### src/rtl/result_deskew_fifo.sv
// result_deskew_fifo
//   Realigns skewed per-column systolic-array results into full rows, checks
//   that each wavefront arrives complete, frames rows into tiles and buffers
//   them in a first-word-fall-through FIFO with a valid/ready output.
//
// Ports
//   clk, reset    clock; synchronous active-high reset
//   in_valid[N]   per-column valid; bit c qualifies column c
//   in_data       skewed column results, column c at [c*RESULT_WIDTH +: RESULT_WIDTH]
//   out_valid     aligned row available at FIFO head
//   out_ready     downstream accepts the head row
//   out_data      head row, same packing as in_data (0 while empty)
//   out_last      head row is the last row of a tile
//   level         rows currently stored (0..FIFO_DEPTH)
//   overflow      sticky: a complete row was dropped because the FIFO was full
//   skew_error    sticky: a wavefront arrived with only some columns valid
//   clear_flags   clears overflow and skew_error (a set in the same cycle wins)
//
// Handshake: a row transfers on every rising edge where out_valid && out_ready.
// While out_valid=1 and out_ready=0 the head (out_data/out_last) holds stable.
module result_deskew_fifo #(
  parameter int N             = 4,
  parameter int RESULT_WIDTH  = 32,
  parameter int FIFO_DEPTH    = 8,
  parameter int ROWS_PER_TILE = 4
) (
  input  logic                           clk,
  input  logic                           reset,
  input  logic [N-1:0]                   in_valid,
  input  logic [N*RESULT_WIDTH-1:0]      in_data,
  output logic                           out_valid,
  input  logic                           out_ready,
  output logic [N*RESULT_WIDTH-1:0]      out_data,
  output logic                           out_last,
  output logic [$clog2(FIFO_DEPTH):0]    level,
  output logic                           overflow,
  output logic                           skew_error,
  input  logic                           clear_flags
);

  localparam int W   = RESULT_WIDTH;
  localparam int AW  = $clog2(FIFO_DEPTH);
  localparam int LW  = AW + 1;
  localparam int RW  = $clog2(ROWS_PER_TILE > 1 ? ROWS_PER_TILE : 2);
  localparam int WUW = $clog2(N) + 1;

  // Aligned (deskewed) view of the current wavefront.
  logic [N-1:0]   al_valid;
  logic [N*W-1:0] al_data;

  // Column c is delayed by N-1-c free-running stages so that all columns of a
  // wavefront meet in the same cycle. Bubbles (valid=0) travel with the data.
  for (genvar c = 0; c < N; c++) begin : g_col
    localparam int D = N - 1 - c;
    if (D == 0) begin : g_direct
      assign al_valid[c]       = in_valid[c];
      assign al_data[c*W +: W] = in_data[c*W +: W];
    end else begin : g_delay
      logic [D-1:0] v_sr;
      logic [W-1:0] d_sr [D];
      always_ff @(posedge clk) begin
        if (reset) begin
          v_sr <= '0;
          for (int k = 0; k < D; k++) d_sr[k] <= '0;
        end else begin
          v_sr[0] <= in_valid[c];
          d_sr[0] <= in_data[c*W +: W];
          for (int k = 1; k < D; k++) begin
            v_sr[k] <= v_sr[k-1];
            d_sr[k] <= d_sr[k-1];
          end
        end
      end
      assign al_valid[c]       = v_sr[D-1];
      assign al_data[c*W +: W] = d_sr[D-1];
    end
  end

  // After reset the delay lines have been flushed, but columns of a wavefront
  // that started before reset can still arrive for up to N-1 cycles. Those
  // leftovers are discarded without flagging a skew error.
  logic [WUW-1:0] warm_cnt;
  logic           warm_done;

  always_ff @(posedge clk) begin
    if (reset)               warm_cnt <= WUW'(N - 1);
    else if (warm_cnt != '0) warm_cnt <= warm_cnt - 1'b1;
  end

  assign warm_done = (warm_cnt == '0);

  logic row_complete, row_partial;
  assign row_complete = warm_done && (&al_valid);
  assign row_partial  = warm_done && (|al_valid) && !(&al_valid);

  // Tile framing: the counter advances for every complete row, even one that
  // is dropped on overflow, so tile boundaries stay where the producer put them.
  logic [RW-1:0] row_cnt;
  logic          row_last;
  assign row_last = (row_cnt == RW'(ROWS_PER_TILE - 1));

  always_ff @(posedge clk) begin
    if (reset) begin
      row_cnt <= '0;
    end else if (row_complete) begin
      row_cnt <= row_last ? '0 : row_cnt + 1'b1;
    end
  end

  // FIFO storage and control.
  logic [N*W-1:0]        mem_data [FIFO_DEPTH];
  logic [FIFO_DEPTH-1:0] mem_last;
  logic [AW-1:0]         wr_ptr, rd_ptr;
  logic                  full, push, pop, drop;

  assign full = (level == LW'(FIFO_DEPTH));
  assign pop  = out_valid && out_ready;
  // A pop in the same cycle frees the slot, so a full FIFO still accepts.
  assign push = row_complete && (!full || pop);
  assign drop = row_complete && full && !pop;

  always_ff @(posedge clk) begin
    if (push) begin
      mem_data[wr_ptr] <= al_data;
      mem_last[wr_ptr] <= row_last;
    end
  end

  // Pointers wrap naturally because FIFO_DEPTH is a power of two.
  always_ff @(posedge clk) begin
    if (reset) begin
      wr_ptr <= '0;
      rd_ptr <= '0;
      level  <= '0;
    end else begin
      if (push) wr_ptr <= wr_ptr + 1'b1;
      if (pop)  rd_ptr <= rd_ptr + 1'b1;
      case ({push, pop})
        2'b10:   level <= level + 1'b1;
        2'b01:   level <= level - 1'b1;
        default: level <= level;
      endcase
    end
  end

  always_comb begin
    out_valid = (level != '0);
    out_data  = '0;
    out_last  = 1'b0;
    if (out_valid) begin
      out_data = mem_data[rd_ptr];
      out_last = mem_last[rd_ptr];
    end
  end

  // Sticky flags: a new event in the same cycle beats clear_flags.
  always_ff @(posedge clk) begin
    if (reset) begin
      overflow   <= 1'b0;
      skew_error <= 1'b0;
    end else begin
      if (drop)             overflow <= 1'b1;
      else if (clear_flags) overflow <= 1'b0;
      if (row_partial)      skew_error <= 1'b1;
      else if (clear_flags) skew_error <= 1'b0;
    end
  end

endmodule

### config.mk
export PLATFORM = ihp-sg13g2
export DESIGN_NAME = result_deskew_fifo
export DESIGN_NICKNAME = d
export VERILOG_FILES = /design/src/rtl/result_deskew_fifo.sv
export SDC_FILE = /design/constraint.sdc
export NUM_CORES = 1
export LEC_CHECK = 0
export BUFFER_PORTS_ARGS = -buffer_cell sg13g2_buf_2
export CAP_MARGIN = 20
export CORE_MARGIN = 25
export CORE_UTILIZATION = 49
export DETAILED_ROUTE_END_ITERATION = 16
export MAX_ROUTING_LAYER = Metal4
export PLACE_DENSITY = 0.71
export SYNTH_ARGS = -nofsm -noshare
export SYNTH_HDL_FRONTEND = slang
export SYNTH_SLANG_ARGS = --single-unit
### constraint.sdc
create_clock -name clk -period 1.54 [get_ports clk]
set_input_delay 0.154 -clock clk [delete_from_list [all_inputs] [get_ports clk]]
set_output_delay 0.154 -clock clk [all_outputs]
set_load 0.02 [all_outputs]
==> impl_metrics.toml, run 1 <==
[logic_synthesis]
synth-simple-area-share_pct = 4.39
synth-main-ff-cell = "dfrbpq_1"
synth_area_mm2 = 0.102
yosysWarnings = 2
syn_avg_cell_area_um2 = 28.3
seq_area_frac_synth_pct = 60.0
synth_xor_area_share_pct = 0.0853
synth_mux_area_share_pct = 28.1
yosysTopAreaCellShare_pct = 60.0
synth_area_leaders = "dfrbpq_1 60%, mux2_1 18%, mux4_1 9.6%"
synth_commonest_cells = "1250 x dfrbpq_1, 1036 x mux2_1, 258 x mux4_1, 225 x buf_1, 203 x nor2b_1"
ys_seq_elements = 1250
synthCells = 3612
synth_compound_area_share_pct = 1.28
synth_area_leader_cell = "dfrbpq_1"
synth_comb_area_leader = "multiplexers"
synth.distinct_cells = 32
synth_most_common_cell = "dfrbpq_1"

[floorplan]
dieArea_mm2 = 0.256
die_w_um = 506
initial_utilization_pct = 49.4
tap_cells = 0
rows = 120
io_pins = 272
core_area_mm2 = 0.207
die_height_um = 506

[route]
dr.first_iter.drc_count = 1137
postRouteAntennaNets = 0
vias = 31100
drt-total-wl_mm = 178
drt-vias-per-instance = 5.51
wire_per_inst_um = 31.5
firstDrtPassIters = 5
drc = 0

[global_routing]
grt_pass1_wl_mm = 266
grt_max_degree = 17
antenna_found_initial = 1
track_usage_pct = 12.0
grt_overflow = 0
grt_pass1_vias = 35100

[min_path]
holdPathStages = 3
hp-class = "primary input to flip-flop"

[place]
portBuffers = 271
dp_hpwl_mm = 127
dp.cells = 5206
gp_congestion = 0.619
postPlaceCellArea_mm2 = 0.113

[timing]
hold_ws_ps = 120
hold_viol = 0
grt_setup_unrepaired = "yes"
layout_setup_ws_ps = -142
max_freq_mhz = 595
relSlewSlack_pct = 90.2
drv_fanout = 1
setup-violations-final = 131
tightest_slew_ps = 246
period_share_pct = 109
slew_violations = 0
layout_min_cycle_time_ps = 1680
skew_ps = 9.83

[finish]
layout-drive-gt1-share_pct = 19.1
area.growth.synth_to_final_pct = 29.8
nets = 5768
final_area_mm2 = 0.132
fillCellCount = 8753
instances_no_fill = 5635
fin_util_pct = 64.1

[worst_setup_path]
critical_path.startpoint_type = "flip-flop"
cp_max_fo = 8
critPathBufInv = 5
cp.required_ps = 1390
crit_cells = 8
cp_top_family = "buffers and inverters"
cp_cell_sequence = "buf_16 -> buf_8 -> buf_16 -> buf_16 -> mux4_1 -> nand2b_1 -> a21oi_2 -> buf_8"
cpPeakStageDelay_ps = 250
crit_path_frequent_cell = "buf_16"
critPathKind = "flip-flop to primary output"
worst_r2r_path_depth = 10
worst_ep_arrival_time_ps = 1530
end_kind = "primary output"
slowest_stage = "dfrbpq_2"

[clocking]
path_clk_slew_ps = 30
h-tree-depth = 5
clock-sinks = 1250
clock_latency_ps = 420
cts-root-buf = "buf_16"
cts_tree = "built"
cts_buffer_depth = 4
cts_buffers = 206

[power]
power_mw = 81.2
leakage_nw = 5890
ir_worst_vdd_v = 0.0145
p_per_area_mw_per_mm2 = 613

[run]
cap_violations = 0

[outcome]
status = "finished with violations"
violations = "max-fanout violations, negative setup slack"
==> placed cells by master (no fill, tap or decap), drive strengths merged, types with 8 or more instances in the layout <==
master       instances
mux2              1036
dlygate4sd3        133
inv                  8
dfrbpq            1250
nor2b              203
tiehi             1250
buf               1037
a21oi              131
mux4               258
nor2                19
nand2              133
nand2b             130
==> through the flow <==
stage | setup TNS (ps) | setup WS [ps]
3_5_place_dp | -32460 | -160
5_1_grt | -48740 | -351
2_1_floorplan | 0 | 236
3_3_place_gp | -30700 | -157
6_report | -11220 | -142
4_1_cts | -29820 | -288
==> power breakdown <==
group          switching (mW)  internal, mW
Clock                    9.80          19.8
Sequential              0.215          44.3
Combinational            3.35          3.63
Total                    13.4          67.8
==> flip-flops by register name, indices dropped and copies added, names as in the netlist, 2 cells and up, named ones only <==
signal	flops
g_col.g_delay.d_sr	192
g_col.g_delay.v_sr	6
level	4
mem_data	1024
mem_last	8
rd_ptr	3
row_cnt	2
warm_cnt	3
wr_ptr	3
==> layout make-up <==
cell class                 instances  area (µm²)  area share (%)
sequential                      1250       61200            46.3
inverter                           8        50.8          0.0384
clock buffer                     210        9530            7.19
tie                             1250        9070            6.85
antenna                            1        5.44         0.00411
multi-input combinational       1956       35400            26.7
timing repair buffer             960       17100            12.9
==> cells by family after synthesis <==
family,after synthesis
and+or+nand+nor,515
xor gates and xnor gates,6
buffers and inverters,405
DFF,1250
other,1
muxes,1294
AOI/OAI and AO/OA,141
==> worst paths after layout <==
kind / end / slack [ps] / from
worst min-delay path: g_col[0].g_delay.d_sr[0][91] / 120 / reset
worst max-delay path: out_data[7] / -140 / flip-flop
worst max register to register: mem_data[6][121] / -20 / g_col[0].g_delay.v_sr[2]
worst min register to register: g_col[0].g_delay.d_sr[0][41] / 250 / g_col[0].g_delay.d_sr[0][9]
==> timing repair <==
action,in CTS,in global routing
gates resized for setup,440,287
setup buffers,28,62
pin swaps,87,72
hold buffers,133,0
hold endpoints to repair,362,0
setup endpoints to repair,645,771
==> tightest hold or removal path, delay by kind of cell <==
family	cells	cell delay, ps
AND/OR/NAND/NOR	1	30
buffers and inverters	2	310
==> per-layer routing <==
metal | track usage [%] | vias up | wire length [µm]
Metal5 | - | - | 0
Metal4 | 0.0851 | 0 | 1630
Metal3 | 14.7 | 180 | 80300
Metal2 | 20.6 | 14000 | 95600
Metal1 | - | 16900 | -
No activity file was read; power rests on OpenSTA's default activity.
==> inputs of run 2 (changes only) <==
--- a/config.mk
+++ b/config.mk
@@ -5,13 +5,14 @@
 export SDC_FILE = /design/constraint.sdc
 export NUM_CORES = 1
 export LEC_CHECK = 0
+export ABC_AREA = 1
 export BUFFER_PORTS_ARGS = -buffer_cell sg13g2_buf_2
 export CAP_MARGIN = 20
 export CORE_MARGIN = 25
 export CORE_UTILIZATION = 49
 export DETAILED_ROUTE_END_ITERATION = 16
 export MAX_ROUTING_LAYER = Metal4
-export PLACE_DENSITY = 0.71
+export PLACE_DENSITY = 0.7
 export SYNTH_ARGS = -nofsm -noshare
 export SYNTH_HDL_FRONTEND = slang
 export SYNTH_SLANG_ARGS = --single-unit
==> run 2 against run 1 <==
- the flow still finishes with violations (max-fanout violations, negative setup slack)
- clock skew grew 0.62 ps
- total power up 5.0%
- combinational power increased by 59%
- area after synthesis up 3.2%
- maximum frequency decreased by 7.3%
- critical path type unchanged
==> impl_metrics.toml, run 2 <==
[outcome]
status = "finished with violations"
violations = "max-fanout violations, negative setup slack"

[clocking]
h-tree-depth = 5
cts_buffers = 206
cts_tree = "built"
path_clk_slew_ps = 30
cts_buffer_depth = 4
clock-sinks = 1250
cts-root-buf = "buf_16"
clock_latency_ps = 420

[timing]
hold_viol = 0
skew_ps = 10.5
layout_setup_ws_ps = -275
period_share_pct = 118
grt_setup_unrepaired = "yes"
tns_ps = -32510
slew_violations = 0
tightest_slew_ps = 296
hold_ws_ps = 95.1
setup-violations-final = 413
drv_fanout = 1
layout_min_cycle_time_ps = 1810
relSlewSlack_pct = 88.2
max_freq_mhz = 551

[worst_setup_path]
slowest_stage = "dfrbpq_2"
critical_path.startpoint_type = "flip-flop"
cpPeakStageDelay_ps = 200
cp.required_ps = 1390
cp_cell_sequence = "inv_4 -> buf_16 -> buf_1 -> buf_16 -> buf_8 -> o21ai_1 -> o21ai_1 -> o21ai_1 -> a21oi_2 -> buf_8"
crit_path_frequent_cell = "o21ai_1"
worst_ep_arrival_time_ps = 1660
end_kind = "primary output"
critPathKind = "flip-flop to primary output"
cp_max_fo = 8

[power]
leakage_nw = 5670
ir_worst_vdd_v = 0.0178
p_per_area_mw_per_mm2 = 594
power_mw = 85.2

[finish]
fillCellCount = 9407
ff_latch_area_mm2 = 0.0613
nets = 8446
largest_register_ffs = 1024
fin_util_pct = 67.3
multi_input_area_mm2 = 0.0358
top_regs = "mem_data (1024), g_col.g_delay.d_sr (192), mem_last (8)"
layout-drive-gt1-share_pct = 20.8
antenna_cells = 0
area.growth.synth_to_final_pct = 36.3
final_cell_mix = "1424 x o21ai_1, 1250 x tiehi, 1241 x dfrbpq_1"
layout_commonest_cell = "o21ai_1"
largest_register = "mem_data"
instances_no_fill = 8312

[logic_synthesis]
synth_area_leaders = "dfrbpq_1 58%, o21ai_1 12%, nand2_1 5.6%"
yosysTopAreaCellShare_pct = 58.1
synth_area_mm2 = 0.105
ys_seq_elements = 1250
synth_most_common_cell = "o21ai_1"
seq_area_frac_synth_pct = 58.1
synth-main-ff-cell = "dfrbpq_1"
syn_avg_cell_area_um2 = 17.8
synth.distinct_cells = 30
synth_area_leader_cell = "dfrbpq_1"
yosysWarnings = 2
synthCells = 5903
synth_commonest_cells = "1424 x o21ai_1, 1250 x dfrbpq_1, 809 x nand2_1, 435 x a21oi_1, 405 x inv_1"

[floorplan]
die_w_um = 514
rows = 122
core_area_mm2 = 0.213
io_pins = 272
dieArea_mm2 = 0.264
initial_utilization_pct = 49.4
die_height_um = 514
tap_cells = 0

[route]
wire_per_inst_um = 25.7
highest_layer = "Metal4"
postRouteAntennaNets = 0
drt-vias-per-instance = 5.55
vias = 46200
dr_wl_metal4_mm = 6.89
routed-wl-metal3_mm = 89.5
firstDrtPassIters = 5
metal2_length_mm = 117
drc = 0
dr.first_iter.drc_count = 2384
drt-total-wl_mm = 213

[place]
portBuffers = 271
dp.cells = 7827
gp_congestion = 0.614
dp_hpwl_mm = 150

[run]
cap_violations = 0

[global_routing]
grt_overflow = 0
grt_max_degree = 17
grt_pass1_wl_mm = 320
antenna_found_initial = 3
track_usage_pct = 13.6
grt_pass1_vias = 46600

[min_path]
hp-class = "primary input to flip-flop"
-- run 2: cell count changes after synthesis, sizes merged, moves of 4 or more --
cell	before	now
nor3	5	11
o21ai	3	1424
and2	4	0
nand4	7	0
inv	8	407
nand2	133	926
mux4	258	0
a22oi	4	128
a21oi	131	525
nor2	19	275
buf	397	482
mux2	1036	128
-- run 2: per-layer routing --
metal | vias up | track usage [%]
Metal1 | 24300 | -
Metal2 | 20900 | 24.5
Metal3 | 997 | 15.7
Metal4 | 0 | 0.187
Metal5 | - | -
-- run 2: layout make-up --
class	count	share of cell area [%]
tie	1250	6.32
inverter	407	1.56
clock buffer	210	6.63
sequential	1250	42.7
multi-input combinational	3763	24.9
timing repair buffer	1432	17.9
-- run 2: path summary, 6_finish.rpt --
| kind | from | to | slack [ps] | depth (start not counted) |
|---|---|---|---|---|
| worst min-delay path | in_data[115] | mem_data[7][115] | 100 | 3 |
| worst min register to register | g_col[1].g_delay.d_sr[0][7] | g_col[1].g_delay.d_sr[0][39] | 250 | 1 |
| worst max register to register | g_col[0].g_delay.v_sr[2] | mem_data[2][0] | -140 | 15 |
| worst max-delay path | flip-flop | out_data[86] | -270 | 10 |
-- run 2: report_power, final --
part	switching (mW)	total, mW	internal, mW
Sequential	0.0874	44.4	44.3
Clock	9.90	29.7	19.8
Combinational	6.27	11.1	4.81
Total	16.3	85.2	69.0
-- run 2: critical path, delay by kind of cell (launching register included) --
family,cells,cell delay [ps]
buf+inv,6,530
flops,1,200
compound gates,4,500
-- run 2: cell families after synthesis --
family | after synthesis | share of synthesized area [%]
AOI/OAI and AO/OA | 2080 | 18.6
DFF | 1250 | 58.1
buffers and inverters | 889 | 9.01
xor gates and xnor gates | 3 | 0.0413
other | 1 | 0.00689
muxes | 128 | 2.21
and+or+nand+nor | 1552 | 12.0
-- run 2: timing repair --
action,CTS,global route
pin swaps,190,222
gates resized for setup,726,523
setup buffers,61,96
endpoints found under the hold margin,225,0
setup endpoints to repair,379,990
hold buffers,131,0
-- run 2: per-stage QoR --
stage,setup slack (ps),area (µm²)
6_report,-275,144000
5_1_grt,-520,144000
4_1_cts,-345,138000
3_5_place_dp,-256,120000
3_3_place_gp,-134,120000
2_1_floorplan,250,114000
==> inputs of run 3 (changes only) <==
--- a/config.mk
+++ b/config.mk
@@ -12,7 +12,7 @@
 export CORE_UTILIZATION = 49
 export DETAILED_ROUTE_END_ITERATION = 16
 export MAX_ROUTING_LAYER = Metal4
-export PLACE_DENSITY = 0.7
+export PLACE_DENSITY = 0.75
 export SYNTH_ARGS = -nofsm -noshare
 export SYNTH_HDL_FRONTEND = slang
 export SYNTH_SLANG_ARGS = --single-unit
==> run 3 against run 2 <==
- the flow still finishes with violations (max-fanout violations, negative setup slack)
- sequential cell count stayed put
- worst hold slack improved by 18 ps
- sequential power hardly changed
- first-iteration DRC count is 15% higher
- register-to-register slack better by 110 ps
- largest cell class unchanged
- largest power group unchanged
==> impl_metrics.toml, run 3 (same netlist as run 2, synthesis figures left out) <==
[clocking]
cts_buffers = 206
cts-root-buf = "buf_16"
cts_buffer_depth = 4
path_clk_slew_ps = 30
cts_tree = "built"
clock-sinks = 1250
h-tree-depth = 5
clock_latency_ps = 420

[worst_setup_path]
r2r_slack_ps = -30
critical_path.startpoint_type = "flip-flop"
r2r_end = "mem_data[7][78]"
critPathKind = "flip-flop to primary output"
r2r-start = "g_col[1].g_delay.v_sr[1]"
crit_path_frequent_cell = "o21ai_1"
cp_cell_sequence = "inv_4 -> buf_16 -> buf_8 -> buf_16 -> buf_1 -> o21ai_1 -> o21ai_1 -> o21ai_1 -> a21oi_2 -> buf_8"
worst_r2r_path_depth = 14
worst_ep_arrival_time_ps = 1640
slowest_stage = "dfrbpq_2"
cp_max_fo = 8
cpPeakStageDelay_ps = 200
cp.required_ps = 1390
end_kind = "primary output"

[timing]
hold_ws_ps = 113
period_share_pct = 116
slew_violations = 0
tightest_slew_ps = 323
layout_min_cycle_time_ps = 1790
setup-violations-final = 204
layout_setup_ws_ps = -253
hold_viol = 0
relSlewSlack_pct = 87.1
max_freq_mhz = 558
drv_fanout = 1
skew_ps = 11.2
grt_setup_unrepaired = "yes"

[finish]
instances_no_fill = 8314
layout-drive-gt1-share_pct = 20.9
top_regs = "mem_data (1024), g_col.g_delay.d_sr (192), mem_last (8)"
area.growth.synth_to_final_pct = 36.3
antenna_cells = 0
fin_util_pct = 67.3
ff_latch_area_mm2 = 0.0613
nets = 8448
layout_commonest_cell = "o21ai_1"
multi_input_area_mm2 = 0.0360
final_cell_mix = "1424 x o21ai_1, 1250 x tiehi, 1242 x dfrbpq_1"
fillCellCount = 9112
largest_register = "mem_data"
largest_register_ffs = 1024

[floorplan]
core_area_mm2 = 0.213
rows = 122
die_height_um = 514
initial_utilization_pct = 49.4
dieArea_mm2 = 0.264
die_w_um = 514
tap_cells = 0
io_pins = 272

[place]
dp_hpwl_mm = 154
gp_congestion = 0.603
dp.cells = 7836
portBuffers = 271

[run]
cap_violations = 0

[route]
dr.first_iter.drc_count = 2745
firstDrtPassIters = 5
drt-vias-per-instance = 5.71
vias = 47500
drt-total-wl_mm = 225
postRouteAntennaNets = 0
drc = 0
wire_per_inst_um = 27.1

[outcome]
violations = "max-fanout violations, negative setup slack"
status = "finished with violations"

[power]
leakage_nw = 5720
ir_worst_vdd_v = 0.0265
power_mw = 85.8
p_per_area_mw_per_mm2 = 598

[global_routing]
grt_pass1_vias = 47200
track_usage_pct = 14.3
grt_pass1_wl_mm = 335
grt_max_degree = 17
grt_overflow = 0
antenna_found_initial = 1

[min_path]
holdPathStages = 3
hp-class = "primary input to flip-flop"
hp-start = "in_data[115]"
holdPathEnd = "mem_data[7][115]"
## run 3: cell count changes in the layout (fill, tap and decap cells not counted), sizes merged
cell         before   now
dlygate4sd3     131   135
buf            1511  1509
## run 3: final cells by class
| class | instances | area share, % |
|---|---|---|
| timing repair buffer | 1434 | 17.8 |
| tie | 1250 | 6.32 |
| multi-input combinational | 3763 | 25.0 |
| inverter | 407 | 1.57 |
| clock buffer | 210 | 6.64 |
| sequential | 1250 | 42.7 |
## run 3: timing repair
item                                    4_1_cts  5_1_grt
hold buffers                                135        0
pin swaps                                   200      219
endpoints found under the hold margin       260        0
setup buffers                                67       89
resized for setup                           687      404
endpoints found under the setup margin      393      953
## run 3: how the worst max path moves through the flow
stage | start | end | slack, ps
after CTS | flip-flop | out_data[90] | -340
after floorplan | warm_cnt[0] | mem_data[7][38] | 250
final | flip-flop | out_data[90] | -250
after global placement | out_ready | mem_data[1][18] | -170
after global routing | flip-flop | out_data[98] | -480
after detailed placement | out_ready | mem_data[0][85] | -280
## run 3: power breakdown
| group | internal, mW | switching (mW) | total, mW |
|---|---|---|---|
| combinational | 5.18 | 6.44 | 11.6 |
| clock | 19.8 | 9.93 | 29.8 |
| sequential | 44.3 | 0.0906 | 44.4 |
## run 3: metrics by stage
stage / worst slack, ps / instance area [µm²] / TNS [ps]
floorplan: 250 / 114000 / 0
global route: -482 / 144000 / -99400
CTS: -339 / 139000 / -36530
global placement: -166 / 121000 / -10820
detailed placement: -285 / 121000 / -24830
finish: -253 / 144000 / -20440
## run 3: worst max-delay path, delay by kind of cell, from the launching register on
kind | cells | cell delay (ps)
buf+inv | 6 | 490
flops | 1 | 200
compound gates | 4 | 520
## run 3: layer usage
layer   vias to the layer above  GRT usage (%)  routed length (µm)
Metal1                    24300              -                   -
Metal3                     1282           15.2               88500
Metal2                    21900           27.3              128000
Metal5                        -              -                   0
Metal4                        0          0.228                8770
